===== src/rtl/edge_pattern_gen_pkg.sv =====
// Shared definitions for the edge pattern generator.
// Contents:
//   DEF_LEN_W - default width of the high/low phase length fields
//   DEF_CNT_W - default width of the pulse count field
//   state_t   - generator FSM state encoding
package edge_gen_pkg;

  localparam int DEF_LEN_W = 8;
  localparam int DEF_CNT_W = 8;

  typedef enum logic [1:0] {
    IDLE = 2'd0,
    HIGH = 2'd1,
    LOW  = 2'd2,
    DONE = 2'd3
  } state_t;

endpackage


===== src/rtl/edge_pattern_gen_phase_counter.sv =====
// Loadable down-counter that saturates at zero.
// Ports:
//   clk        - clock, posedge
//   reset      - asynchronous active-high reset, clears the count
//   load_i     - load load_val_i this cycle (wins over en_i)
//   load_val_i - value to load
//   en_i       - decrement by one; holds at zero, never wraps
//   zero_o     - count currently reads zero
module edge_phase_counter #(
  parameter int W = 8
) (
  input  logic         clk,
  input  logic         reset,
  input  logic         load_i,
  input  logic [W-1:0] load_val_i,
  input  logic         en_i,
  output logic         zero_o
);

  localparam logic [W-1:0] ONE = W'(1'b1);

  logic [W-1:0] count_q;

  // Count register: load has priority, decrement stops at zero.
  always_ff @(posedge clk or posedge reset) begin
    if (reset) begin
      count_q <= '0;
    end else if (load_i) begin
      count_q <= load_val_i;
    end else if (en_i && (count_q != '0)) begin
      count_q <= count_q - ONE;
    end else begin
      count_q <= count_q;
    end
  end

  assign zero_o = (count_q == '0);

endmodule


===== src/rtl/edge_pattern_gen.sv =====
// Programmable level-waveform generator: on an accepted command it drives
// wave_out as num_pulses pulses of high_len cycles high then low_len cycles
// low, with marker strobes registered alongside each edge.
// Ports:
//   clk, reset               - clock and asynchronous active-high reset
//   start_valid/start_ready  - command handshake (ready only in IDLE)
//   high_len/low_len         - phase lengths in cycles, sampled at accept
//   num_pulses               - pulse count, sampled at accept
//   abort                    - stop the active train (HIGH/LOW only)
//   wave_out                 - generated level
//   rise_mark/fall_mark      - strobes on the first cycle of each new level
//   busy                     - train in progress
//   done                     - one-cycle strobe at normal completion
module edge_pattern_gen
  import edge_gen_pkg::*;
#(
  parameter int LEN_W = DEF_LEN_W,
  parameter int CNT_W = DEF_CNT_W
) (
  input  logic             clk,
  input  logic             reset,
  input  logic             start_valid,
  output logic             start_ready,
  input  logic [LEN_W-1:0] high_len,
  input  logic [LEN_W-1:0] low_len,
  input  logic [CNT_W-1:0] num_pulses,
  input  logic             abort,
  output logic             wave_out,
  output logic             rise_mark,
  output logic             fall_mark,
  output logic             busy,
  output logic             done
);

  localparam logic [LEN_W-1:0] LEN_ONE = LEN_W'(1'b1);
  localparam logic [CNT_W-1:0] CNT_ONE = CNT_W'(1'b1);

  state_t             state_q, state_d;
  logic               wave_q, wave_d;
  logic               rise_q, rise_d;
  logic               fall_q, fall_d;
  logic               done_q, done_d;
  logic [LEN_W-1:0]   high_q, high_d;
  logic [LEN_W-1:0]   low_q, low_d;

  logic               ph_load_s, ph_en_s, ph_zero_s;
  logic [LEN_W-1:0]   ph_val_s;
  logic               pc_load_s, pc_en_s, pc_zero_s;
  logic [CNT_W-1:0]   pc_val_s;
  logic               degenerate_s;

  // Any zero field means there is nothing to emit: report done without edges.
  assign degenerate_s = (high_len == '0) || (low_len == '0) || (num_pulses == '0);
  // Pulse counter holds "pulses remaining after the current one".
  assign pc_val_s     = num_pulses - CNT_ONE;

  edge_phase_counter #(.W(LEN_W)) u_phase_cnt (
    .clk        (clk),
    .reset      (reset),
    .load_i     (ph_load_s),
    .load_val_i (ph_val_s),
    .en_i       (ph_en_s),
    .zero_o     (ph_zero_s)
  );

  edge_phase_counter #(.W(CNT_W)) u_pulse_cnt (
    .clk        (clk),
    .reset      (reset),
    .load_i     (pc_load_s),
    .load_val_i (pc_val_s),
    .en_i       (pc_en_s),
    .zero_o     (pc_zero_s)
  );

  // Next-state, next-output and counter control decode.
  always_comb begin
    state_d   = state_q;
    wave_d    = 1'b0;
    rise_d    = 1'b0;
    fall_d    = 1'b0;
    done_d    = 1'b0;
    high_d    = high_q;
    low_d     = low_q;
    ph_load_s = 1'b0;
    ph_val_s  = high_q - LEN_ONE;
    ph_en_s   = 1'b0;
    pc_load_s = 1'b0;
    pc_en_s   = 1'b0;
    case (state_q)
      IDLE: begin
        if (start_valid) begin
          high_d    = high_len;
          low_d     = low_len;
          pc_load_s = 1'b1;
          if (degenerate_s) begin
            state_d = DONE;
            done_d  = 1'b1;
          end else begin
            state_d   = HIGH;
            wave_d    = 1'b1;
            rise_d    = 1'b1;
            ph_load_s = 1'b1;
            ph_val_s  = high_len - LEN_ONE;
          end
        end else begin
          state_d = IDLE;
        end
      end
      HIGH: begin
        // abort beats the phase transition in the same cycle
        if (abort) begin
          state_d = IDLE;
          fall_d  = wave_q;
        end else if (ph_zero_s) begin
          state_d   = LOW;
          fall_d    = 1'b1;
          ph_load_s = 1'b1;
          ph_val_s  = low_q - LEN_ONE;
        end else begin
          wave_d  = 1'b1;
          ph_en_s = 1'b1;
        end
      end
      LOW: begin
        if (abort) begin
          state_d = IDLE;
          fall_d  = wave_q;
        end else if (ph_zero_s) begin
          if (pc_zero_s) begin
            state_d = DONE;
            done_d  = 1'b1;
          end else begin
            state_d   = HIGH;
            wave_d    = 1'b1;
            rise_d    = 1'b1;
            ph_load_s = 1'b1;
            ph_val_s  = high_q - LEN_ONE;
            pc_en_s   = 1'b1;
          end
        end else begin
          ph_en_s = 1'b1;
        end
      end
      DONE: begin
        state_d = IDLE;
      end
      default: begin
        state_d = IDLE;
      end
    endcase
  end

  // State, latched fields and registered outputs.
  always_ff @(posedge clk or posedge reset) begin
    if (reset) begin
      state_q <= IDLE;
      wave_q  <= 1'b0;
      rise_q  <= 1'b0;
      fall_q  <= 1'b0;
      done_q  <= 1'b0;
      high_q  <= '0;
      low_q   <= '0;
    end else begin
      state_q <= state_d;
      wave_q  <= wave_d;
      rise_q  <= rise_d;
      fall_q  <= fall_d;
      done_q  <= done_d;
      high_q  <= high_d;
      low_q   <= low_d;
    end
  end

  assign start_ready = (state_q == IDLE);
  assign busy        = (state_q == HIGH) || (state_q == LOW);
  assign wave_out    = wave_q;
  assign rise_mark   = rise_q;
  assign fall_mark   = fall_q;
  assign done        = done_q;

endmodule


===== config.mk =====
export PLATFORM = ihp-sg13g2
export DESIGN_NAME = edge_pattern_gen
export DESIGN_NICKNAME = d
export VERILOG_FILES = /design/src/rtl/edge_pattern_gen_pkg.sv /design/src/rtl/edge_pattern_gen_phase_counter.sv /design/src/rtl/edge_pattern_gen.sv
export SDC_FILE = /design/constraint.sdc
export NUM_CORES = 1
export LEC_CHECK = 0
export BUFFER_PORTS_ARGS = -buffer_cell sg13g2_buf_1
export CAP_MARGIN = 15
export CORE_ASPECT_RATIO = 0.9
export CORE_MARGIN = 20
export CORE_UTILIZATION = 55
export DETAILED_ROUTE_END_ITERATION = 6
export GPL_ROUTABILITY_DRIVEN = 0
export PLACE_DENSITY = 0.78
export SKIP_LAST_GASP = 1
export SLEW_MARGIN = 30
export SYNTH_ARGS = -nofsm -noshare
export SYNTH_HDL_FRONTEND = slang
export SYNTH_HIERARCHICAL = 1
export SYNTH_SLANG_ARGS = --single-unit

===== constraint.sdc =====
create_clock -name clk -period 4.8 [get_ports clk]
set_input_delay 0 -clock clk [delete_from_list [all_inputs] [get_ports clk]]
set_output_delay 0 -clock clk [all_outputs]
set_load 0.02 [all_outputs]

Word-level counts from Yosys, hierarchy flattened:

Index checks and enable logic that the tools add are counted.

* flip-flop bits (word level): 38
* input bits: 28
* output and inout bits: 6
* logic and storage cells: 80

* $add $sub $neg: 6
* equal/unequal tests: 5
* multiplexer cells: 42
* reductions and logical operators: 18

Operators with widths (number)
* $mux 8: 8
* $sub 8x1->8 const B: 6
* $logic_not 8->1: 5
* $mux 1: 20
* $pmux 8 s2: 1
* $reduce_bool 8->1: 2
* $mux 2: 7
* $pmux 2 s4: 1
* $ne 3x3->1 const B: 2
* $pmux 1 s2: 3
* $pmux 1 s3: 2
* $eq 2x2->1 const B: 2
* $reduce_and 2->1: 2
* $reduce_bool 2->1: 2
* $logic_or 1x1->1: 3
* $eq 2x1->1 const B: 1
* $logic_and 1x1->1: 2
* $logic_not 2->1: 1
* $reduce_or 2->1: 1

Depth between registers and ports, before layout:

Gate-level depths: netlist of run 1.

* depth in word-level cells: 8
* mapped depth: 10
* gate-level depth less buffers: 10

Cells and area by module:

Netlist of run 1, hierarchy kept.

By module, submodules not included
* edge_pattern_gen: times used 1, cells each 166, area an instance 2732.2 um^2
* edge_phase_counter: times used 2, cells each 57, area an instance 841.7 um^2

Least setup slack after synthesis of run 1:

No wires, ideal clock.

* kind: flip-flop to flip-flop
* start point: reg u_phase_cnt.count_q[1]
* end point: reg u_phase_cnt.count_q[6]
* arrival: 1486 ps
* setup slack: 3186 ps
* cell stages (with the launch flop): 11
* buffers on the path: 1
* cell sequence: dfrbpq_1 nor4_2 nand2_1 nor2_1 nand2b_1 nor2_2 or2_2 or2_1 buf_1 a21oi_1 a22oi_1

RTL lines
* start: declaration: line edge_pattern_gen_phase_counter.sv:22 `logic [W-1:0] count_q;`
* start signal: assignment: line edge_pattern_gen_phase_counter.sv:29 `count_q <= load_val_i;`
* start signal: assignment: line edge_pattern_gen_phase_counter.sv:31 `count_q <= count_q - ONE;`
* start signal: assignment: line edge_pattern_gen_phase_counter.sv:33 `count_q <= count_q;`
* $logic_not 8->1 *: line edge_pattern_gen_phase_counter.sv:37 `assign zero_o = (count_q == '0);`
* via ph_zero_s: line edge_pattern_gen.sv:46 `logic ph_load_s, ph_en_s, ph_zero_s;`
* $mux 1 (on tied branches): line edge_pattern_gen.sv:128, edge_pattern_gen.sv:114
* $mux 1 (on tied branches): line edge_pattern_gen.sv:125, edge_pattern_gen.sv:111
* $pmux 1 s3 *: line edge_pattern_gen.sv:89 `case (state_q)`
* via ph_load_s: line edge_pattern_gen.sv:46
* $mux 8 / $reduce_bool 2->1 (equally long branches)

The timed path passes the listed nets; every way through them passes the cells marked *. The select of a mux whose other input is x is not followed.
A chain may end at the register's enable or synchronous reset.

Worst setup path in the final report of run 1:

Same ends and word-level chain as after synthesis.

==> results of run 1 <==
flip-flops by register name (all words and copies together), names as in the netlist:
| name | cells |
|---|---|
| rise_mark | 1 |
| u_pulse_cnt/count_q | 8 |
| fall_mark | 1 |
| done | 1 |
| u_phase_cnt/count_q | 8 |
| high_q | 8 |
| wave_out | 1 |
| low_q | 8 |
| state_q | 2 |
Yosys cell counts (all sizes together):
cell type / instances
nor4: 9
nand4: 1
nand3: 9
and2: 5
xnor2: 11
nand2: 19
nor2: 12
a21o: 2
a21oi: 13
nand3b: 6
o21ai: 24
and3: 1
a22oi: 20
xor2: 15
mux2: 20
or4: 4
nor3: 10
or2: 5
inv: 24
or3: 2
nand2b: 17
nor2b: 9
buf: 4
dfrbpq: 38
routing by layer:
metal,global-route usage,vias to the layer above,part of all wire
Metal1,-,1145,-
Metal3,0.112,56,0.45
Metal2,0.179,995,0.51
Metal5,0,-,0
Metal4,0.000836,0,0.036
cell families (layout without fill, tap and decap cells):
group,Yosys count,count (layout)
flip-flops,38,38
multiplexers,20,20
AND/OR/NAND/NOR,109,109
buffers and inverters,28,91
AO/OA/AOI/OAI,59,59
XOR/XNOR,26,26
final cells by class:
cell class / instances / area [um2]
Clock inverter: 2 / 10.9
Clock buffer: 9 / 131
Multi-Input combinational cell: 214 / 2390
Timing Repair Buffer: 56 / 515
Inverter: 24 / 131
Sequential cell: 38 / 1860
Fill cell: 368 / 2430
stage by stage:
step,instance area [um2],worst slack [ps],utilization
floorplan,4420,3190,-
global placement,4700,2990,0.630
detailed placement,4700,2830,0.630
CTS,5020,2800,0.673
global route,5040,2590,0.675
finish,5040,2760,0.675
power groups by stage:
stage,Sequential [W],Combinational [W],Clock (W)
after floorplan,0.000714,0.000323,0
after global placement,0.000731,0.000405,0
after detailed placement,0.000736,0.000416,0
after CTS,0.000731,0.000424,0.000145
after global routing,0.000747,0.000468,0.000158
final,0.000731,0.000426,0.000141
worst max path at each step:
stage	end	slack (ps)	cells after the start
floorplan	u_phase_cnt/count_q[6]	3190	10
global placement	u_phase_cnt/count_q[5]	2990	10
detailed placement	u_phase_cnt/count_q[6]	2830	10
CTS	u_phase_cnt/count_q[6]	2800	10
global route	u_phase_cnt/count_q[6]	2590	10
finish	u_phase_cnt/count_q[6]	2760	10
==> impl_metrics.toml, run 1 <==
[worst_setup_path]
endpoint_kind = "flip-flop"
worstSetupPathType = "flip-flop to flip-flop"
r2r_start = "u_phase_cnt/count_q[1]"
worstPathMaxFanout = 8
cpLargestDelayFamily = "simple AND/OR/NAND/NOR gates"
worstPathCellList = "nor4_2, nand2_1, nor2_1, nand2b_1, nor3_1, or2_1, buf_1, buf_1, a21oi_1, a22oi_1"
arrival_ps = 2130
crit_top_cell = "buf_1"
reg2reg_to = "u_phase_cnt/count_q[6]"
critPathLaunch = "u_phase_cnt/count_q[1]"
cp-start-kind = "flip-flop"
ff2ff_setup_slack_ps = 2760
reg2regPathDepth = 10
cp.required_ps = 4900
cp_num_buf_inv = 2
slowest_delay_ps = 260
critPathSlowestCell = "nor3_1"

[power_and_ir_drop]
power_density_mw_per_mm2 = 258
power_frac_seq = 0.563
p_sw_frac = 0.292
leakage_nw = 178
clockPowerShare = 0.109
combPwrFrac = 0.328
power.switching_w = 0.000380
intPower_w = 0.000918
total_power_w = 0.00130
peakVddDrop_uv = 1510

[sta]
period_share = 0.424
slew_headroom = 0.890
clock.fmax_mhz = 491
fin_tns_setup_ps = 0
hold_ws_ps = 18.8
setup_viol = 0
period_minus_slack_ps = 2040
finClkSkew_ps = 6.16
drv_fanout = 0
grt_setup_unrepaired = "false"
report.final.slew_viol_count = 0
hold_viol = 0
max_slew.worst_pin.slew_ps = 276

[yosys]
synth_area_leader_cell = "dfrbpq_1"
synthCells = 280
synth_nets = 308
ys_types = 32
yosys.area_share.simple = 0.243
syn-cell-area_mm2 = 0.00442
synthMuxAreaShare = 0.0822
synth-compound-area-share = 0.131
yosys_warnings = 5
ys_ff_latch = 38
synth_top_area_frac = 0.422
synth_comb_area_leader = "simple AND/OR/NAND/NOR gates"
synth_xor_area_frac = 0.0855
synth.avg_cell_area_um2 = 15.8
synth_area_leaders = "dfrbpq_1 42%, mux2_1 8.2%, xor2_1 4.9%"
yosysSeqAreaShare = 0.422

[global_routing]
grt_max_degree = 9
antenna_found_initial = 0
grt_pass1_wl_um = 13400
gr-total-overflow = 0
grt_usage = 0.0711
grt_pass1_vias = 2233

[clock_network]
clock-sinks = 38
cts_buffers = 9
cts_resized = 0
clockBufferDepth = 2
ctsRootBufferMaster = "buf_4"
h-tree-depth = 3
hold_buffers = 11
worstSkewPairLatency_ps = 230
cts_setup_buffers = 0
cts_tree = "done"
path_clk_slew_ps = 40

[routing]
viasPerCell = 6.40
drcViolationCount = 0
first_iter_violations = 105
metal4WireLength_um = 299
wl_metal3_um = 3760
postRouteWirelength_um = 8290
routedWlPerCell_um = 24.2
num_vias = 2196
postRouteAntennaNets = 0
drt-pass1-iter-count = 5
routedLengthmetal2_um = 4230

[final_layout]
layout.nets = 371
drive_gt1_frac = 0.0700
areaGrowthSynthToFinish_pct = 14.1
final_common_cell = "buf_1"
fin_cells = 343
n_antenna_cell = 0
layout_common_cells = "44 x buf_1, 38 x dfrbpq_1, 26 x inv_1"

[run]
maxCapViolations = 0

[worst_hold_path]
timing.hold.worst_endpoint = "high_q[6]"
hp-class = "input port to flip-flop"
hold_path_depth = 2
min_from = "high_len[6]"

[floorplan]
start_util = 0.591
dieArea_mm2 = 0.0168
io_pins = 34
die_h_um = 125
core_mm2 = 0.00747
fp-row-count = 21
nWellTaps = 0
die_w_um = 134

[run_status]
run_status = "complete, no violations"

[placement]
dpl.hpwl_um = 6420
placed_cells = 320
port_buffers = 33
No activity file was read; power rests on OpenSTA's default activity.
==> run 2, diff against run 1 <==
Settings changed: ABC_AREA set to 1, PLACE_DENSITY 0.78 to 0.77.
Clock period 4.8 ns to 2.1 ns, I/O delays scaled along.
==> impl_metrics.toml, run 2 <==
[global_routing]
grt_pass1_wl_um = 14400
grt_pass1_vias = 2494
gr-total-overflow = 0
antenna_found_initial = 0
grt_usage = 0.0720
grt_max_degree = 9

[placement]
port_buffers = 33
place_ws_ps = 157
dpl.hpwl_um = 6650

[worst_setup_path]
worstPathCellList = "nor2_2, nand3_1, nor3_2, nand3_1, inv_1, inv_1, nor2_1, nand2_1, nor2_1, inv_1, nand2_2, inv_2, buf_2, nand2_2, nand2_1, nand2_1"
slowest_delay_ps = 230
arrival_ps = 2010
cp.required_ps = 2210
cp_num_buf_inv = 5
worstSetupPathType = "flip-flop to flip-flop"
cpLargestDelayFamily = "simple AND/OR/NAND/NOR gates"
cp-start-kind = "flip-flop"
critPathSlowestCell = "dfrbpq_1"
endpoint_kind = "flip-flop"
worstPathMaxFanout = 8

[clock_network]
cts_tree = "done"
path_clk_slew_ps = 40
clockBufferDepth = 2
h-tree-depth = 3
ctsRootBufferMaster = "buf_4"
clock-sinks = 38
cts_buffers = 9
cts_setup_buffers = 0
worstSkewPairLatency_ps = 230

[yosys]
synth.avg_cell_area_um2 = 12.8
ys_ff_latch = 38
synth_area_leaders = "dfrbpq_1 39%, nand2_1 13%, nand3_1 7.7%"
synthCells = 370
yosysSeqAreaShare = 0.394
synth_area_leader_cell = "dfrbpq_1"
ys_types = 26
synth_top_area_frac = 0.394
synth_most_common_cell = "nand2_1"
synth_nets = 398
syn-cell-area_mm2 = 0.00472
synthTopCellsByCount = "84 x nand2_1, 54 x inv_1, 40 x nand3_1"
yosys_warnings = 5
synth_flop_cell = "dfrbpq_1"

[routing]
routedWlPerCell_um = 20.1
first_iter_violations = 112
top_layer = "Metal4"
wl_metal3_um = 3990
viasPerCell = 5.70
postRouteAntennaNets = 0
drt-pass1-iter-count = 4
postRouteWirelength_um = 8720
routedLengthmetal2_um = 4550
metal4WireLength_um = 179
drcViolationCount = 0
num_vias = 2474

[power_and_ir_drop]
total_power_w = 0.00315
peakVddDrop_uv = 4860
power_density_mw_per_mm2 = 588
leakage_nw = 197

[final_layout]
n_antenna_cell = 0
areaGrowthSynthToFinish_pct = 13.6
final_common_cell = "nand2_1"
layout.nets = 462
drive_gt1_frac = 0.0737
layout_common_cells = "83 x nand2_1, 55 x inv_1, 46 x buf_1"
postLayoutCoreUtil = 0.662

[floorplan]
fp-row-count = 22
dieArea_mm2 = 0.0176
die_h_um = 128
start_util = 0.583
core_mm2 = 0.00810
die_w_um = 138
io_pins = 34
nWellTaps = 0

[sta]
finClkSkew_ps = 5.49
report.final.slew_viol_count = 0
drv_fanout = 0
setup_viol = 0
max_slew.worst_pin.slew_ps = 397
period_minus_slack_ps = 1900
worst_slack_ps = 204
clock.fmax_mhz = 527
grt_setup_unrepaired = "false"
period_share = 0.903
slew_headroom = 0.842
hold_viol = 0
fin_tns_setup_ps = 0

[run_status]
run_status = "complete, no violations"

[run]
maxCapViolations = 0

[worst_hold_path]
hp-class = "input port to flip-flop"
[run 2: cell count changes after synthesis, sizes merged, moves of 5 or more]
cell	before	now
nand2	19	94
inv	24	55
nand3	9	40
nor2	12	30
a22oi	20	5
mux2	20	5
nand2b	17	7
xor2	15	6
nor4	9	2
xnor2	11	17
nand3b	6	1
nor2b	9	4
or2	5	0
[run 2: per-stage QoR]
step                      cell area [um2]  cells  hold slack (ps)
final                                5370    434             11.9
after global routing                 5370    434             21.3
after CTS                            5360    434             10.2
after detailed placement             5010    410              192
after global placement               5010    410              189
after floorplan                      4720    370              110
[run 2: what timing repair did]
item / 4_1_cts / 5_1_grt
hold buffers: 13 / 0
endpoints found under the hold margin: 13 / 0
endpoints found under the setup margin: 0 / 7
gates resized for setup: 0 / 2
[run 2: worst min-delay path: cells and delay by family]
kind                   cells  cell delay, ps
AOI/OAI and AO/OA          1              70
buffers and inverters      2             140
[run 2: path summary, 6_finish.rpt]
| check | start | to | slack, ps | cells past startpoint |
|---|---|---|---|---|
| worst max-delay path | u_phase_cnt/count_q[0] | u_phase_cnt/count_q[1] | 200 | 16 |
| worst min-delay path | high_len[3] | high_q[3] | 10 | 3 |
| worst max register to register | u_phase_cnt/count_q[0] | u_phase_cnt/count_q[1] | 200 | 16 |
| worst min register to register | u_pulse_cnt/count_q[7] | u_pulse_cnt/count_q[7] | 300 | 2 |
| max in group asynchronous | reset | fall_mark | 1600 | 3 |
| min in group asynchronous | reset | high_q[4] | 180 | 2 |
[run 2: where the power goes]
group	internal [W]	switching [W]
combinational	0.000501	0.000720
sequential	0.00144	0.000176
clock	0.000160	0.000162
[run 2: kinds of logic (layout without fill, tap and decap cells)]
group	Yosys count	after routing	synth area share
compound gates	48	48	0.0941
xor+xnor	23	23	0.0707
buf+inv	62	126	0.0761
flops	38	38	0.394
mux	5	5	0.0192
simple gates	194	194	0.346
[run 2: cell type report]
type,instances,area (um2)
multi-input combinational,270,2510
clock inverter,2,10.9
fill,427,2740
sequential,38,1860
inverter,55,303
clock buffer,9,131
timing repair buffer,60,555
[run 2: per-layer routing]
metal	global-route usage	vias up
Metal1	-	1338
Metal2	0.186	1094
Metal3	0.113	42
Metal4	0	0
Metal5	0	-
==> run 3, diff against run 2 <==
Settings changed: CORE_UTILIZATION 55 to 53, PLACE_DENSITY 0.77 to 0.78.
Clock period 2.1 ns to 1.7 ns, I/O delays scaled along.
==> impl_metrics.toml, run 3 (synthesis results as in run 2) <==
[sta]
setup_viol = 0
finClkSkew_ps = 6.87
max_slew.worst_pin.slew_ps = 274
period_share = 0.966
clock.fmax_mhz = 609
period_minus_slack_ps = 1640
grt_setup_unrepaired = "true"
fin_tns_setup_ps = 0
report.final.slew_viol_count = 0
hold_viol = 0
worst_slack_ps = 57.8
drv_fanout = 0
slew_headroom = 0.891

[final_layout]
areaGrowthSynthToFinish_pct = 16.1
finalInstanceArea_mm2 = 0.00548
layout_common_cells = "82 x nand2_1, 56 x buf_1, 55 x inv_1"
layout.nets = 474
final_common_cell = "nand2_1"
fin_cells = 446
n_antenna_cell = 0
drive_gt1_frac = 0.0874

[worst_setup_path]
critPathSlowestCell = "dfrbpq_2"
cp_num_buf_inv = 5
cpLargestDelayFamily = "simple AND/OR/NAND/NOR gates"
endpoint_kind = "flip-flop"
arrival_ps = 1760
worstPathMaxFanout = 8
slowest_delay_ps = 210
cp-start-kind = "flip-flop"
worstSetupPathType = "flip-flop to flip-flop"
worstPathCellList = "nor2_2, nand3_1, nor3_2, nand3_1, inv_1, inv_1, nor2_2, nand2_2, nor2_2, inv_1, nand2_1, buf_2, buf_1, o21ai_1, nand2_1, nand2_1"
cp.required_ps = 1810

[floorplan]
core_mm2 = 0.00822
nWellTaps = 0
start_util = 0.574
die_w_um = 140
die_h_um = 130
fp-row-count = 22
io_pins = 34
dieArea_mm2 = 0.0181

[routing]
first_iter_violations = 262
drt-pass1-iter-count = 4
routedWlPerCell_um = 20.9
postRouteAntennaNets = 0
metal4WireLength_um = 346
viasPerCell = 5.93
drcViolationCount = 0
wl_metal3_um = 4050
postRouteWirelength_um = 9340
num_vias = 2644
routedLengthmetal2_um = 4940

[run]
maxCapViolations = 0

[global_routing]
grt_pass1_vias = 2484
gr-total-overflow = 0
grt_pass1_wl_um = 14800
antenna_found_initial = 0
grt_usage = 0.0731
grt_max_degree = 9

[run_status]
run_status = "complete, no violations"

[clock_network]
path_clk_slew_ps = 50
h-tree-depth = 3
cts_tree = "done"
worstSkewPairLatency_ps = 230
clock-sinks = 38
ctsRootBufferMaster = "buf_4"
cts_buffers = 9
clockBufferDepth = 2

[placement]
dpl.hpwl_um = 7300
port_buffers = 33
place_area_mm2 = 0.00509
place_ws_ps = 30.0
placed_cells = 421

[power_and_ir_drop]
peakVddDrop_uv = 11400
power_density_mw_per_mm2 = 730
leakage_nw = 197
total_power_w = 0.00401

[worst_hold_path]
hp-class = "input port to flip-flop"
run 3: changes by cell type in the layout (fill, tap and decap cells not counted):
cell and change:
nor2_2 +3, nand2_1 -1, nor2_1 -3, nand2_2 +1, dfrbpq_1 -1, buf_4 +2
dfrbpq_2 +1, buf_1 +10
run 3: worst paths after layout:
| path | cells past startpoint | endpoint | slack (ps) | from |
|---|---|---|---|---|
| max | 16 | u_phase_cnt/count_q[4] | 60 | u_phase_cnt/count_q[1] |
| min | 3 | high_q[3] | 30 | high_len[3] |
| max reg2reg | 16 | u_phase_cnt/count_q[4] | 60 | u_phase_cnt/count_q[1] |
| min reg2reg | 2 | u_pulse_cnt/count_q[7] | 300 | u_pulse_cnt/count_q[7] |
| max in group asynchronous | 3 | low_q[7] | 1280 | reset |
| min in group asynchronous | 2 | done | 140 | reset |
run 3: stage by stage:
stage                     hold slack, ps   util
after detailed placement             199  0.620
after CTS                           22.5  0.663
after floorplan                      110      -
after global routing                21.9  0.667
after global placement               194  0.620
final                               32.0  0.667
run 3: area by class of cell:
class                           count  area [um2]
Clock buffer                        9         131
Clock inverter                      2        10.9
Fill cell                         442        2740
Inverter                           55         303
Multi-Input combinational cell    270        2520
Sequential cell                    38        1860
Timing Repair Buffer               72         657
run 3: tightest hold or removal path, cell delays in order:
cell     delay, ps
buf_1           80
inv_1           70
o21ai_1         80
run 3: metal layers:
layer	vias up	track usage	part of all wire
Metal2	1198	0.197	0.53
Metal5	-	0	0
Metal1	1369	-	-
Metal3	77	0.108	0.43
Metal4	0	0	0.037
run 3: power breakdown:
group	internal, W	switching [W]
registers	0.00178	0.000215
logic	0.000657	0.000942
clock network	0.000198	0.000218
run 3: repair_timing:
action / in CTS / in global routing
setup buffers: 0 / 1
endpoints found under the hold margin: 13 / 0
resized for setup: 0 / 9
endpoints found under the setup margin: 0 / 15
hold buffers: 13 / 0
